## config.mk

```make
export PLATFORM = ihp-sg13g2
export DESIGN_NAME = sdram_port_a_arbiter
export DESIGN_NICKNAME = d
export VERILOG_FILES = /design/src/rtl/sdram_port_a_arbiter.sv
export SDC_FILE = /design/constraint.sdc
export NUM_CORES = 1
export LEC_CHECK = 0
export BUFFER_PORTS_ARGS = -buffer_cell sg13g2_buf_1
export CAP_MARGIN = 10
export CELL_PAD_IN_SITES_DETAIL_PLACEMENT = 2
export CELL_PAD_IN_SITES_GLOBAL_PLACEMENT = 2
export CORE_MARGIN = 20
export CORE_UTILIZATION = 35
export DETAILED_ROUTE_END_ITERATION = 10
export GPL_ROUTABILITY_DRIVEN = 0
export GPL_TIMING_DRIVEN = 0
export PLACE_DENSITY_LB_ADDON = 0.1
export REMOVE_ABC_BUFFERS = 1
export SKIP_CTS_REPAIR_TIMING = 1
export SLEW_MARGIN = 20
export SYNTH_ARGS = -nofsm -noshare
export SYNTH_HDL_FRONTEND = slang
export SYNTH_SLANG_ARGS = --single-unit
```

## constraint.sdc

```tcl
create_clock -name clk -period 1.7 [get_ports clk]
set_input_delay 0.425 -clock clk [delete_from_list [all_inputs] [get_ports clk]]
set_output_delay 0.425 -clock clk [all_outputs]
set_load 0.05 [all_outputs]
```

## src/rtl/sdram_port_a_arbiter.sv

```systemverilog
// Round-robin arbiter that shares the SDRAM controller's handshake-less host port A
// between a CPU port (0) and a DMA/cassette port (1), holding each request for a fixed window.
module sdram_port_a_arbiter #(
  parameter int SETUP_CYCLES  = 8,
  parameter int ACCESS_CYCLES = 20
) (
  input  logic        clk,
  input  logic        reset,
  input  logic        req0,
  input  logic        req1,
  input  logic        we0,
  input  logic        we1,
  input  logic [21:0] addr0,
  input  logic [21:0] addr1,
  input  logic [15:0] wdata0,
  input  logic [15:0] wdata1,
  output logic        ack0,
  output logic        ack1,
  output logic [15:0] rdata0,
  output logic [15:0] rdata1,
  output logic [21:0] mem_address,
  output logic        mem_write,
  output logic [15:0] mem_data_out,
  input  logic [15:0] mem_data_in
);

  typedef enum logic [1:0] {IDLE, SETUP, ACCESS, DONE} state_t;

  localparam logic [4:0] SETUP_LOAD  = 5'(SETUP_CYCLES - 1);
  localparam logic [4:0] ACCESS_LOAD = 5'(ACCESS_CYCLES - 1);

  state_t      state_q;
  logic [4:0]  cnt_q;
  logic        grant_q;
  logic        grant_d;
  logic        last_grant_q;
  logic        we_hold_q;
  logic [21:0] mem_address_q;
  logic        mem_write_q;
  logic [15:0] mem_data_out_q;
  logic        ack0_q;
  logic        ack1_q;
  logic [15:0] rdata0_q;
  logic [15:0] rdata1_q;

  // On a tie the port that did not win last time is chosen.
  always_comb begin
    grant_d = req1;
    if (req0 && req1) begin
      grant_d = ~last_grant_q;
    end
  end

  always_ff @(posedge clk) begin
    if (reset) begin
      state_q        <= IDLE;
      cnt_q          <= 5'd0;
      grant_q        <= 1'b0;
      last_grant_q   <= 1'b1;
      we_hold_q      <= 1'b0;
      mem_address_q  <= 22'd0;
      mem_write_q    <= 1'b0;
      mem_data_out_q <= 16'd0;
      ack0_q         <= 1'b0;
      ack1_q         <= 1'b0;
      rdata0_q       <= 16'd0;
      rdata1_q       <= 16'd0;
    end else begin
      case (state_q)
        IDLE: begin
          mem_write_q <= 1'b0;
          ack0_q      <= 1'b0;
          ack1_q      <= 1'b0;
          if (req0 || req1) begin
            grant_q        <= grant_d;
            mem_address_q  <= grant_d ? addr1 : addr0;
            mem_data_out_q <= grant_d ? wdata1 : wdata0;
            we_hold_q      <= grant_d ? we1 : we0;
            cnt_q          <= SETUP_LOAD;
            state_q        <= SETUP;
          end
        end
        SETUP: begin
          if (cnt_q == 5'd0) begin
            cnt_q       <= ACCESS_LOAD;
            mem_write_q <= we_hold_q;
            state_q     <= ACCESS;
          end else begin
            cnt_q <= cnt_q - 5'd1;
          end
        end
        ACCESS: begin
          // Read data is sampled at the very end of the window, after any refresh delay.
          if (cnt_q == 5'd0) begin
            mem_write_q <= 1'b0;
            if (!we_hold_q) begin
              if (grant_q) begin
                rdata1_q <= mem_data_in;
              end else begin
                rdata0_q <= mem_data_in;
              end
            end
            if (grant_q) begin
              ack1_q <= 1'b1;
            end else begin
              ack0_q <= 1'b1;
            end
            last_grant_q <= grant_q;
            state_q      <= DONE;
          end else begin
            cnt_q <= cnt_q - 5'd1;
          end
        end
        DONE: begin
          ack0_q  <= 1'b0;
          ack1_q  <= 1'b0;
          state_q <= IDLE;
        end
        default: state_q <= IDLE;
      endcase
    end
  end

  assign mem_address  = mem_address_q;
  assign mem_write    = mem_write_q;
  assign mem_data_out = mem_data_out_q;
  assign ack0         = ack0_q;
  assign ack1         = ack1_q;
  assign rdata0       = rdata0_q;
  assign rdata1       = rdata1_q;

endmodule

```

After elaboration in Yosys (flattened, before gate mapping):

Index checks and enable logic that the tools add are counted.

* flip-flop bits (word level): 83
* input port bits: 98

* $add $sub $neg: 1
* equality and inequality tests: 9
* multiplexer cells: 21
* bitwise gates (word level): 3
* reductions and logical operators: 16

Operators by type and width (number)
* two-way mux 22 bit: 1
* two-way mux 16 bit: 1
* two-way mux 5 bit: 3
* one-hot mux 5 bit (3 select lines): 1
* AND reduction 3 bit: 5
* != test 2 bit (second input constant): 6
* two-way mux 1 bit: 8
* one-hot mux 2 bit (4 select lines): 1
* AND reduction 4 bit: 2
* two-way mux 2 bit: 3
* zero test 5 bit: 1
* subtractor 5 x 1 -> 5 bit (second input constant): 1
* equality test 2 bit (second input constant): 2
* one-hot mux 1 bit (2 select lines): 2
* AND reduction 2 bit: 2
* NOT 1 bit: 3
* one-hot mux 1 bit (3 select lines): 1
* nonzero test 3 bit: 1
* equality test 2 x 1 -> 1 bit (second input constant): 1
* zero test 2 bit: 1
* nonzero test 2 bit: 1
* OR reduction 2 bit: 1
* logical AND 1 bit: 1
* logical OR 1 bit: 1

Longest topological paths before layout:

Gate-level depths: netlist of run 1.

* depth after elaboration: 4
* gate-level depth with buffers: 8

Worst setup path after synthesis of run 1:

OpenSTA, ideal clock, no wires.

* path type: input port to flip-flop
* start point: in req1
* end point: reg mem_address_q[0] (netlist: mem_address[0])
* library setup time: 0.126 ns
* data arrival time: 0.958 ns
* required time: 1.574 ns
* path slack: 0.617 ns
* stages on the path: 7
* path buffers: 3
* path through: buf_4 > nor2_1 > nand2b_1 > buf_2 > buf_2 > nor3_1 > nor3_1

* word-level cells in the longest chain between the ends: 3

RTL lines
* from (decl): line 10 `input logic req1,`
* logical AND 1 bit: line 49 `if (req0 && req1) begin`
* two-way mux 1 bit: line 49
* two-way mux 22 bit: line 76 `mem_address_q <= grant_d ? addr1 : addr0;`
* to (signal assigned): line 76
* to (decl): line 38 `logic [21:0] mem_address_q;`

Several ways; a longest one is shown, not always the timed one.
A chain may end at the register's enable or synchronous reset.

Worst setup path after layout of run 1:

* start point: reg state_q[1]
* end point: reg rdata1_q[2] (netlist: rdata1[2])

* word-level cells in the longest chain between the ends: 2

RTL lines
* from (decl): line 32 `state_t state_q;`
* from (signal assigned): line 56 `state_q <= IDLE;`
* from (signal assigned): line 80 `state_q <= SETUP;`
* from (signal assigned): line 87 `state_q <= ACCESS;`
* equality test 2 bit: line 69 `case (state_q)`
* AND reduction 4 bit (no source line)
* to (signal assigned): line 98 `rdata1_q <= mem_data_in;`
* to (decl): line 44 `logic [15:0] rdata1_q;`

No other way between the ends.

==> flow_summary.yaml, run 1 <==
sta:
  final-setup-viol-count: 0
  finClkSkew_ns: 0.00415
  report.final.hold_viol_count: 0
  worstMarginPinSlew_ns: 0.326
  drv_fanout: 1
  period_needed_ns: 1.61
  drv_slew: 0
  fmax_mhz: 622
  whs_ns: 0.291
  finalCritPeriodShare_pct: 94.6
  slew_headroom_pct: 87.0
logic_synthesis:
  ys_seq_elements: 83
  avgSynthCellArea_um2: 15.6
  synth_cells: 546
  ys_warn_count: 1
  synth_comb_area_leader: "simple AND/OR/NAND/NOR gates"
  synthMuxAreaShare_pct: 0.212
  synthSimpleGateAreaFrac_pct: 28.6
  synth_compound_area_share_pct: 12.2
  synth_xor_area_share_pct: 0
  ys_types: 30
  synth.yosys.seq_area_share_pct: 47.6
  syn_area_um2: 8540
pwr:
  powerDensity_nw_per_um2: 542
  leakage_nw: 799
  peakVddDrop_uv: 8320
routing:
  wl_metal2_um: 14800
  postRouteAntennaNets: 0
  via_per_inst: 5.29
  drt-total-wl_um: 25300
  vias: 4487
  dr_wl_metal4_um: 225
  wl_metal3_um: 10300
  drt_iter0_drc: 234
  drc_errors: 0
  drt-pass1-iter-count: 4
  routedWlPerCell_um: 29.8
critical_path:
  crit_top_cell: "buf_1"
  critical-path-top-delay-family: "buffers and inverters"
  cp_max_fo: 8
  ff2ff_setup_slack_ns: 0.09
  slowest_stage: "nor2b_2"
  slowest_delay_ns: 0.25
  required_ns: 1.87
  start_kind: "register"
  critical_path_class: "register to register"
  crit_buf_inv: 4
  path_cells: "buf_1 > nor2b_2 > nand4_1 > buf_2 > buf_1 > buf_1 > nand2_1 > a21oi_1"
  cp.arrival_ns: 1.78
  cp-end-kind: "register"
floorplan:
  die_y_um: 196
  io_pins: 171
  well_tap_count: 0
  fp.dieW_um: 196
  start_util_pct: 36.2
  dieArea_um2: 38500
  rows: 40
  core_um2: 23600
clock_network:
  cts_buffers: 17
  cts_tree: "built"
  cts_num_sinks: 83
  cts.clk_slew.worst_paths_ns: 0.03
  clockRootBuffer: "buf_8"
  clk_latency_ns: 0.30
  h-tree-depth: 4
  ctsLongestPathBuffers: 2
global_route:
  grt_pass1_vias: 5069
  grtUsageTotal_pct: 8.90
  grt_pass1_wl_um: 38400
  grt-ovfl-total: 0
  antenna_found_initial: 0
  grt_max_degree: 17
run_status:
  status: "finished, violations left"
  violations: "max-fanout violations"
cells_and_area:
  nets: 936
  stdcell_count: 849
  drive_gt1_share_pct: 7.89
  diodes: 0
  syn_to_final_growth_pct: 28.9
  fill_cells: 1659
flow_run:
  drv_cap: 0
placed_design:
  port_buffers: 170
  hpwl_um: 20500
  dp_cells: 817
hold_path:
  hp-class: "register to register"
## routing by layer
layer   vias to the layer above  track usage [%]  share of wire, %
Metal4                        0                0              0.89
Metal1                     2408                -                 -
Metal5                        -                0                 0
Metal3                       40             12.9                41
Metal2                     2039             24.1                59
## logic make-up after synthesis
family | after synthesis
simple gates | 264
compound gates | 101
buf+inv | 96
flops | 83
mux | 1
other cells | 1
## state kept, by name, indices dropped and copies added (netlist names)
signal	cells
rdata0	16
mem_data_out	16
last_grant_q	1
ack1	1
cnt_q	5
ack0	1
mem_address	22
mem_write	1
we_hold_q	1
grant_q	1
state_q	2
rdata1	16
## path summary, 6_finish.rpt
kind | endpoint | start | cells after the start
worst min-delay path | rdata0[2]$_SDFFE_PP0P_ | rdata0[2]$_SDFFE_PP0P_ | 2
worst min register to register | rdata0[2]$_SDFFE_PP0P_ | rdata0[2]$_SDFFE_PP0P_ | 2
worst max register to register | rdata1[2]$_SDFFE_PP0P_ | state_q[1]$_SDFFE_PP0P_ | 8
worst max-delay path | rdata1[2]$_SDFFE_PP0P_ | state_q[1]$_SDFFE_PP0P_ | 8
## final cells by class
| cell class | instances | area, µm² | share of cell area [%] |
|---|---|---|---|
| Timing Repair Buffer | 245 | 1790 | 16.3 |
| Clock buffer | 17 | 749 | 6.80 |
| Sequential cell | 83 | 4070 | 36.9 |
| Multi-Input combinational cell | 366 | 3510 | 31.8 |
| Clock inverter | 13 | 70.8 | 0.642 |
| Tie cell | 83 | 602 | 5.47 |
| Inverter | 42 | 229 | 2.08 |
## through the flow
step	setup WS [ns]	setup TNS [ns]	area, µm²	utilization [%]	power [W]
global placement	-2.01	-102.90	9630	40.8	0.00380
floorplan	-0.199	-7.78	8400	-	0.00349
CTS	-0.170	-1.70	11000	46.6	0.00600
finish	0.0920	0	11000	46.7	0.00597
detailed placement	-0.205	-4.99	10200	43.1	0.00387
global route	-0.0322	-0.0638	11000	46.7	0.00618
## where the power goes
| part | internal [W] | switching, W |
|---|---|---|
| Sequential | 0.00285 | 0.0000640 |
| Combinational | 0.000266 | 0.000668 |
| Clock | 0.00143 | 0.000683 |
## layout by cell type, fill, tap and decap left out, types with 2 or more instances in the layout
cell and n:
nand2b_1 2, tiehi 83, buf_1 238, and3_1 39, a221oi_1 3, nand2_2 20, nor2b_1 6, nand3b_1 2
nor4_1 3, a21oi_1 65, nor2_1 48, nand2_1 49, nand4_1 4, and4_1 2, nor3_1 81, o21ai_1 12
inv_1 55, buf_2 7, buf_16 16, a21oi_2 20, dfrbpq_1 83, nand3_1 3
## cells in the mapped netlist
cell / n / area, µm²
nor3_1: 81 / 735
nand3b_1: 2 / 25.4
tiehi: 1 / 7.26
a21oi_2: 20 / 290
and2_1: 1 / 9.07
and3_1: 39 / 495
buf_1: 22 / 160
nand3_1: 3 / 27.2
or4_1: 1 / 14.5
nor4_1: 3 / 32.7
a22oi_1: 1 / 10.8
buf_2: 11 / 99.8
and4_1: 2 / 29.0
nand2_2: 20 / 218
nor3_2: 1 / 16.3
buf_8: 9 / 212
buf_16: 3 / 136
nor2_2: 1 / 10.9
o21ai_1: 12 / 109
nand2_1: 49 / 356
nand4_1: 4 / 43.5
a221oi_1: 3 / 43.5
dfrbpq_1: 83 / 4070
mux2_1: 1 / 18.1
nor2_1: 48 / 348
nand2b_1: 2 / 18.1
nor2b_1: 7 / 63.5
a21oi_1: 65 / 590
buf_4: 9 / 131
inv_1: 42 / 229
## worst reg2reg max path, delay by kind of cell (launching register included)
kind	cells	stage delay [ns]
compound gates	1	0.07
flops	1	0.19
simple gates	3	0.48
buf+inv	4	0.75
(Power assumes the default switching activity.)
==> inputs of run 2 (changes only) <==
--- a/config.mk
+++ b/config.mk
@@ -14,6 +14,7 @@
 export DETAILED_ROUTE_END_ITERATION = 10
 export GPL_ROUTABILITY_DRIVEN = 0
 export GPL_TIMING_DRIVEN = 0
+export MAX_ROUTING_LAYER = Metal4
 export PLACE_DENSITY_LB_ADDON = 0.1
 export REMOVE_ABC_BUFFERS = 1
 export SKIP_CTS_REPAIR_TIMING = 1
==> flow_summary.yaml, run 2 (synthesis gave the netlist of run 1 again) <==
critical_path:
  slowest_stage: "nor2b_2"
  start_kind: "register"
  cp_max_fo: 8
  crit_start: "state_q[1]$_SDFFE_PP0P_"
  cp-end-kind: "register"
  rr_startpoint: "state_q[1]$_SDFFE_PP0P_"
  critical_path_class: "register to register"
  crit_buf_inv: 3
  required_ns: 1.87
  crit_top_cell: "buf_1"
  slowest_delay_ns: 0.25
  path_cells: "buf_1 > nor2b_2 > and4_1 > buf_1 > buf_2 > nand2_1 > a21oi_2"
  critical-path-top-delay-family: "buffers and inverters"
  cp.arrival_ns: 1.78
placed_design:
  port_buffers: 170
  hpwl_um: 20500
  placed_cell_area_um2: 10200
clock_network:
  cts_tree: "built"
  clockRootBuffer: "buf_8"
  h-tree-depth: 4
  cts_num_sinks: 83
  clk_latency_ns: 0.30
  ctsLongestPathBuffers: 2
  cts_buffers: 17
  cts.clk_slew.worst_paths_ns: 0.03
global_route:
  grt-ovfl-total: 0
  grtUsageTotal_pct: 12.3
  grt_pass1_vias: 5103
  grt_pass1_wl_um: 38500
  grt_max_degree: 17
  antenna_found_initial: 0
sta:
  finalCritPeriodShare_pct: 94.2
  period_needed_ns: 1.60
  worstMarginPinSlew_ns: 0.330
  finClkSkew_ns: 0.00465
  final-setup-viol-count: 0
  drv_slew: 0
  slew_headroom_pct: 86.8
  fmax_mhz: 624
  drv_fanout: 1
  report.final.hold_viol_count: 0
  setup_tns_ns: 0
pwr:
  pwr-share-seq_pct: 48.8
  p_total_w: 0.00597
  powerDensity_nw_per_um2: 542
  p_int_w: 0.00455
  peakVddDrop_uv: 8330
  power_frac_clock_pct: 35.5
  swShare_pct: 23.8
  leakage_nw: 799
  power_frac_comb_pct: 15.7
  p_switching_w: 0.00142
routing:
  vias: 4557
  dr_wl_metal4_um: 174
  wl_metal2_um: 14800
  wl_metal3_um: 10300
  routedWlPerCell_um: 29.8
  via_per_inst: 5.37
  drt_iter0_drc: 273
  drt-pass1-iter-count: 4
  drc_errors: 0
  postRouteAntennaNets: 0
  drt-total-wl_um: 25300
floorplan:
  die_y_um: 196
  core_um2: 23600
  dieArea_um2: 38500
  start_util_pct: 36.2
  well_tap_count: 0
  fp.dieW_um: 196
  io_pins: 171
  rows: 40
cells_and_area:
  fin_util_pct: 46.7
  most-common-layout-cells: "buf_1, dfrbpq_1, tiehi"
  final_area_um2: 11000
  syn_to_final_growth_pct: 28.9
  nets: 936
  final_common_cell: "buf_1"
  diodes: 0
  largest_reg_flops: 22
  drive_gt1_share_pct: 7.77
run_status:
  violations: "max-fanout violations"
  status: "finished, violations left"
flow_run:
  drv_cap: 0
hold_path:
  min_from: "rdata0[2]$_SDFFE_PP0P_"
  hp-class: "register to register"
## run 2: changes by cell type in the layout (fill, tap and decap cells not counted)
cell	delta
buf_1	+1
buf_2	-1
## run 2: final cells by class
type	instances	area [µm²]
Inverter	42	229
Timing Repair Buffer	245	1790
Multi-Input combinational cell	366	3510
Clock buffer	17	749
Tie cell	83	602
Fill cell	1660	12600
Clock inverter	13	70.8
Sequential cell	83	4070
## run 2: per-stage QoR
stage	instances	worst slack [ns]	hold WS (ns)
2_1_floorplan	574	-0.199	0.294
3_3_place_gp	744	-2.01	0.281
3_5_place_dp	817	-0.205	0.287
4_1_cts	847	-0.170	0.290
5_1_grt	849	-0.0226	0.291
6_report	849	0.0982	0.291
## run 2: final timing paths
check             cells after the start  slack, ns                      to
setup reg to reg                      7        0.1  rdata0[1]$_SDFFE_PP0P_
setup / recovery                      7        0.1  rdata0[1]$_SDFFE_PP0P_
hold / removal                        2       0.29  rdata0[2]$_SDFFE_PP0P_
hold reg to reg                       2       0.29  rdata0[2]$_SDFFE_PP0P_
## run 2: metal layers
layer	share of wire, %	vias to the layer above	track usage [%]
Metal1	-	2412	-
Metal4	0.69	0	0.0344
Metal5	0	-	-
Metal3	41	32	12.8
Metal2	58	2113	24.1
## run 2: tightest hold or removal path: stages, from the launching register on
cell,delay [ns]
dfrbpq_1,0.18
nand2_2,0.03
a21oi_2,0.04
## run 2: power by group through the flow
stage                     Combinational [W]  Sequential [W]  Clock [W]
after floorplan                    0.000335         0.00316          0
after global placement             0.000858         0.00295          0
after detailed placement           0.000935         0.00294          0
after CTS                          0.000939         0.00292    0.00215
after global routing                0.00103         0.00293    0.00222
final                              0.000936         0.00292    0.00212
==> inputs of run 3 (changes only) <==
--- a/config.mk
+++ b/config.mk
@@ -10,7 +10,7 @@
 export CELL_PAD_IN_SITES_DETAIL_PLACEMENT = 2
 export CELL_PAD_IN_SITES_GLOBAL_PLACEMENT = 2
 export CORE_MARGIN = 20
-export CORE_UTILIZATION = 35
+export CORE_UTILIZATION = 32
 export DETAILED_ROUTE_END_ITERATION = 10
 export GPL_ROUTABILITY_DRIVEN = 0
 export GPL_TIMING_DRIVEN = 0
==> constraint.sdc (replaced) <==
create_clock -name clk -period 1.65 [get_ports clk]
set_input_delay 0.4125 -clock clk [delete_from_list [all_inputs] [get_ports clk]]
set_output_delay 0.4125 -clock clk [all_outputs]
set_load 0.05 [all_outputs]
==> flow_summary.yaml, run 3 (synthesis gave the netlist of run 1 again) <==
pwr:
  power_frac_clock_pct: 35.3
  leakage_nw: 951
  pwr-share-seq_pct: 48.8
  powerDensity_nw_per_um2: 556
  p_switching_w: 0.00145
  swShare_pct: 23.6
  power_frac_comb_pct: 15.8
  p_int_w: 0.00470
  p_total_w: 0.00615
  peakVddDrop_uv: 8970
floorplan:
  well_tap_count: 0
  dieArea_um2: 41400
  die_y_um: 203
  rows: 42
  fp.dieW_um: 203
  io_pins: 171
  core_um2: 25900
  start_util_pct: 33.0
clock_network:
  h-tree-depth: 4
  clk_latency_ns: 0.30
  cts.clk_slew.worst_paths_ns: 0.03
  cts_buffers: 17
  clockRootBuffer: "buf_8"
  cts_num_sinks: 83
  ctsLongestPathBuffers: 2
  cts_tree: "built"
cells_and_area:
  final_area_um2: 11100
  fill_cells: 1807
  diodes: 0
  multi_input_area_um2: 3510
  nets: 938
  drive_gt1_share_pct: 9.05
  syn_to_final_growth_pct: 29.4
  final_common_cell: "buf_1"
  ff_latch_area_um2: 4070
  largest_reg_flops: 22
  most-common-layout-cells: "buf_1, dfrbpq_1, tiehi"
global_route:
  grt-ovfl-total: 0
  grt_max_degree: 17
  grt_pass1_vias: 5226
  antenna_found_initial: 0
  grt_pass1_wl_um: 39000
  grtUsageTotal_pct: 11.6
critical_path:
  required_ns: 1.82
  cp-end-kind: "register"
  cp_max_fo: 8
  slowest_delay_ns: 0.25
  start_kind: "register"
  slowest_stage: "nor2b_2"
  cp.arrival_ns: 1.69
  critical_path_class: "register to register"
  path_cells: "buf_1 > nor2b_2 > nand4_1 > buf_2 > buf_1 > buf_2 > nand2_2 > a21oi_2"
routing:
  vias: 4509
  wl_metal2_um: 14700
  routedWlPerCell_um: 30.2
  via_per_inst: 5.30
  drt_iter0_drc: 157
  postRouteAntennaNets: 0
  drt-total-wl_um: 25700
  drc_errors: 0
  wl_metal3_um: 10700
  dr_wl_metal4_um: 252
  drt-pass1-iter-count: 4
sta:
  finalCritPeriodShare_pct: 92.2
  fmax_mhz: 657
  period_needed_ns: 1.52
  drv_fanout: 1
  slew_headroom_pct: 87.8
  whs_ns: 0.287
  worstMarginPinSlew_ns: 0.305
  drv_slew: 0
  report.final.hold_viol_count: 0
  finClkSkew_ns: 0.00619
  final-setup-viol-count: 0
placed_design:
  port_buffers: 170
  placed_cell_area_um2: 10200
  hpwl_um: 21000
hold_path:
  hp-class: "register to register"
run_status:
  status: "finished, violations left"
  violations: "max-fanout violations"
flow_run:
  drv_cap: 0
[run 3: cell count changes in the layout (fill, tap and decap cells not counted)]
cell	change
buf_2	+9
buf_1	-9
buf_4	+2
[run 3: area by class of cell]
type / count / share of cell area (%)
flip-flops and latches: 83 / 36.8
multi-input cells: 366 / 31.7
clock inverters: 13 / 0.640
clock buffers: 17 / 6.78
inverters: 42 / 2.07
tie cells: 83 / 5.45
repair buffers: 247 / 16.6
[run 3: worst paths after layout]
| kind | cells past startpoint | slack, ns | to | from |
|---|---|---|---|---|
| min reg2reg | 2 | 0.29 | rdata1[7]$_SDFFE_PP0P_ | rdata1[7]$_SDFFE_PP0P_ |
| max | 8 | 0.13 | rdata0[0]$_SDFFE_PP0P_ | state_q[1]$_SDFFE_PP0P_ |
| max reg2reg | 8 | 0.13 | rdata0[0]$_SDFFE_PP0P_ | state_q[1]$_SDFFE_PP0P_ |
| min | 2 | 0.29 | rdata1[7]$_SDFFE_PP0P_ | rdata1[7]$_SDFFE_PP0P_ |
[run 3: per-layer routing]
metal	up-vias	GRT usage [%]	share of wire (%)
Metal2	2068	21.8	57
Metal5	-	-	0
Metal3	23	12.6	42
Metal4	0	0	0.98
Metal1	2418	-	-
[run 3: through the flow]
step / setup WS (ns) / utilization, % / instances / TNS, ns
CTS: -0.156 / 42.4 / 848 / -3.31
floorplan: -0.236 / - / 574 / -9.28
global placement: -2.05 / 37.2 / 744 / -107.48
finish: 0.128 / 42.7 / 851 / 0
detailed placement: -0.395 / 39.3 / 818 / -12.07
global route: -0.00414 / 42.7 / 851 / -0.00694
[run 3: worst max-delay path, delay by kind of cell (launching register included)]
family | cells | cell delay (ns)
and+or+nand+nor | 3 | 0.47
AOI/OAI and AO/OA | 1 | 0.06
DFF | 1 | 0.18
buffers and inverters | 4 | 0.68
[run 3: power by group through the flow]
stage | logic, W | clock network (W) | registers (W)
2_1_floorplan | 0.000345 | 0 | 0.00325
3_3_place_gp | 0.000890 | 0 | 0.00304
3_5_place_dp | 0.000968 | 0 | 0.00303
4_1_cts | 0.000972 | 0.00222 | 0.00301
5_1_grt | 0.00109 | 0.00229 | 0.00302
6_report | 0.000975 | 0.00217 | 0.00300
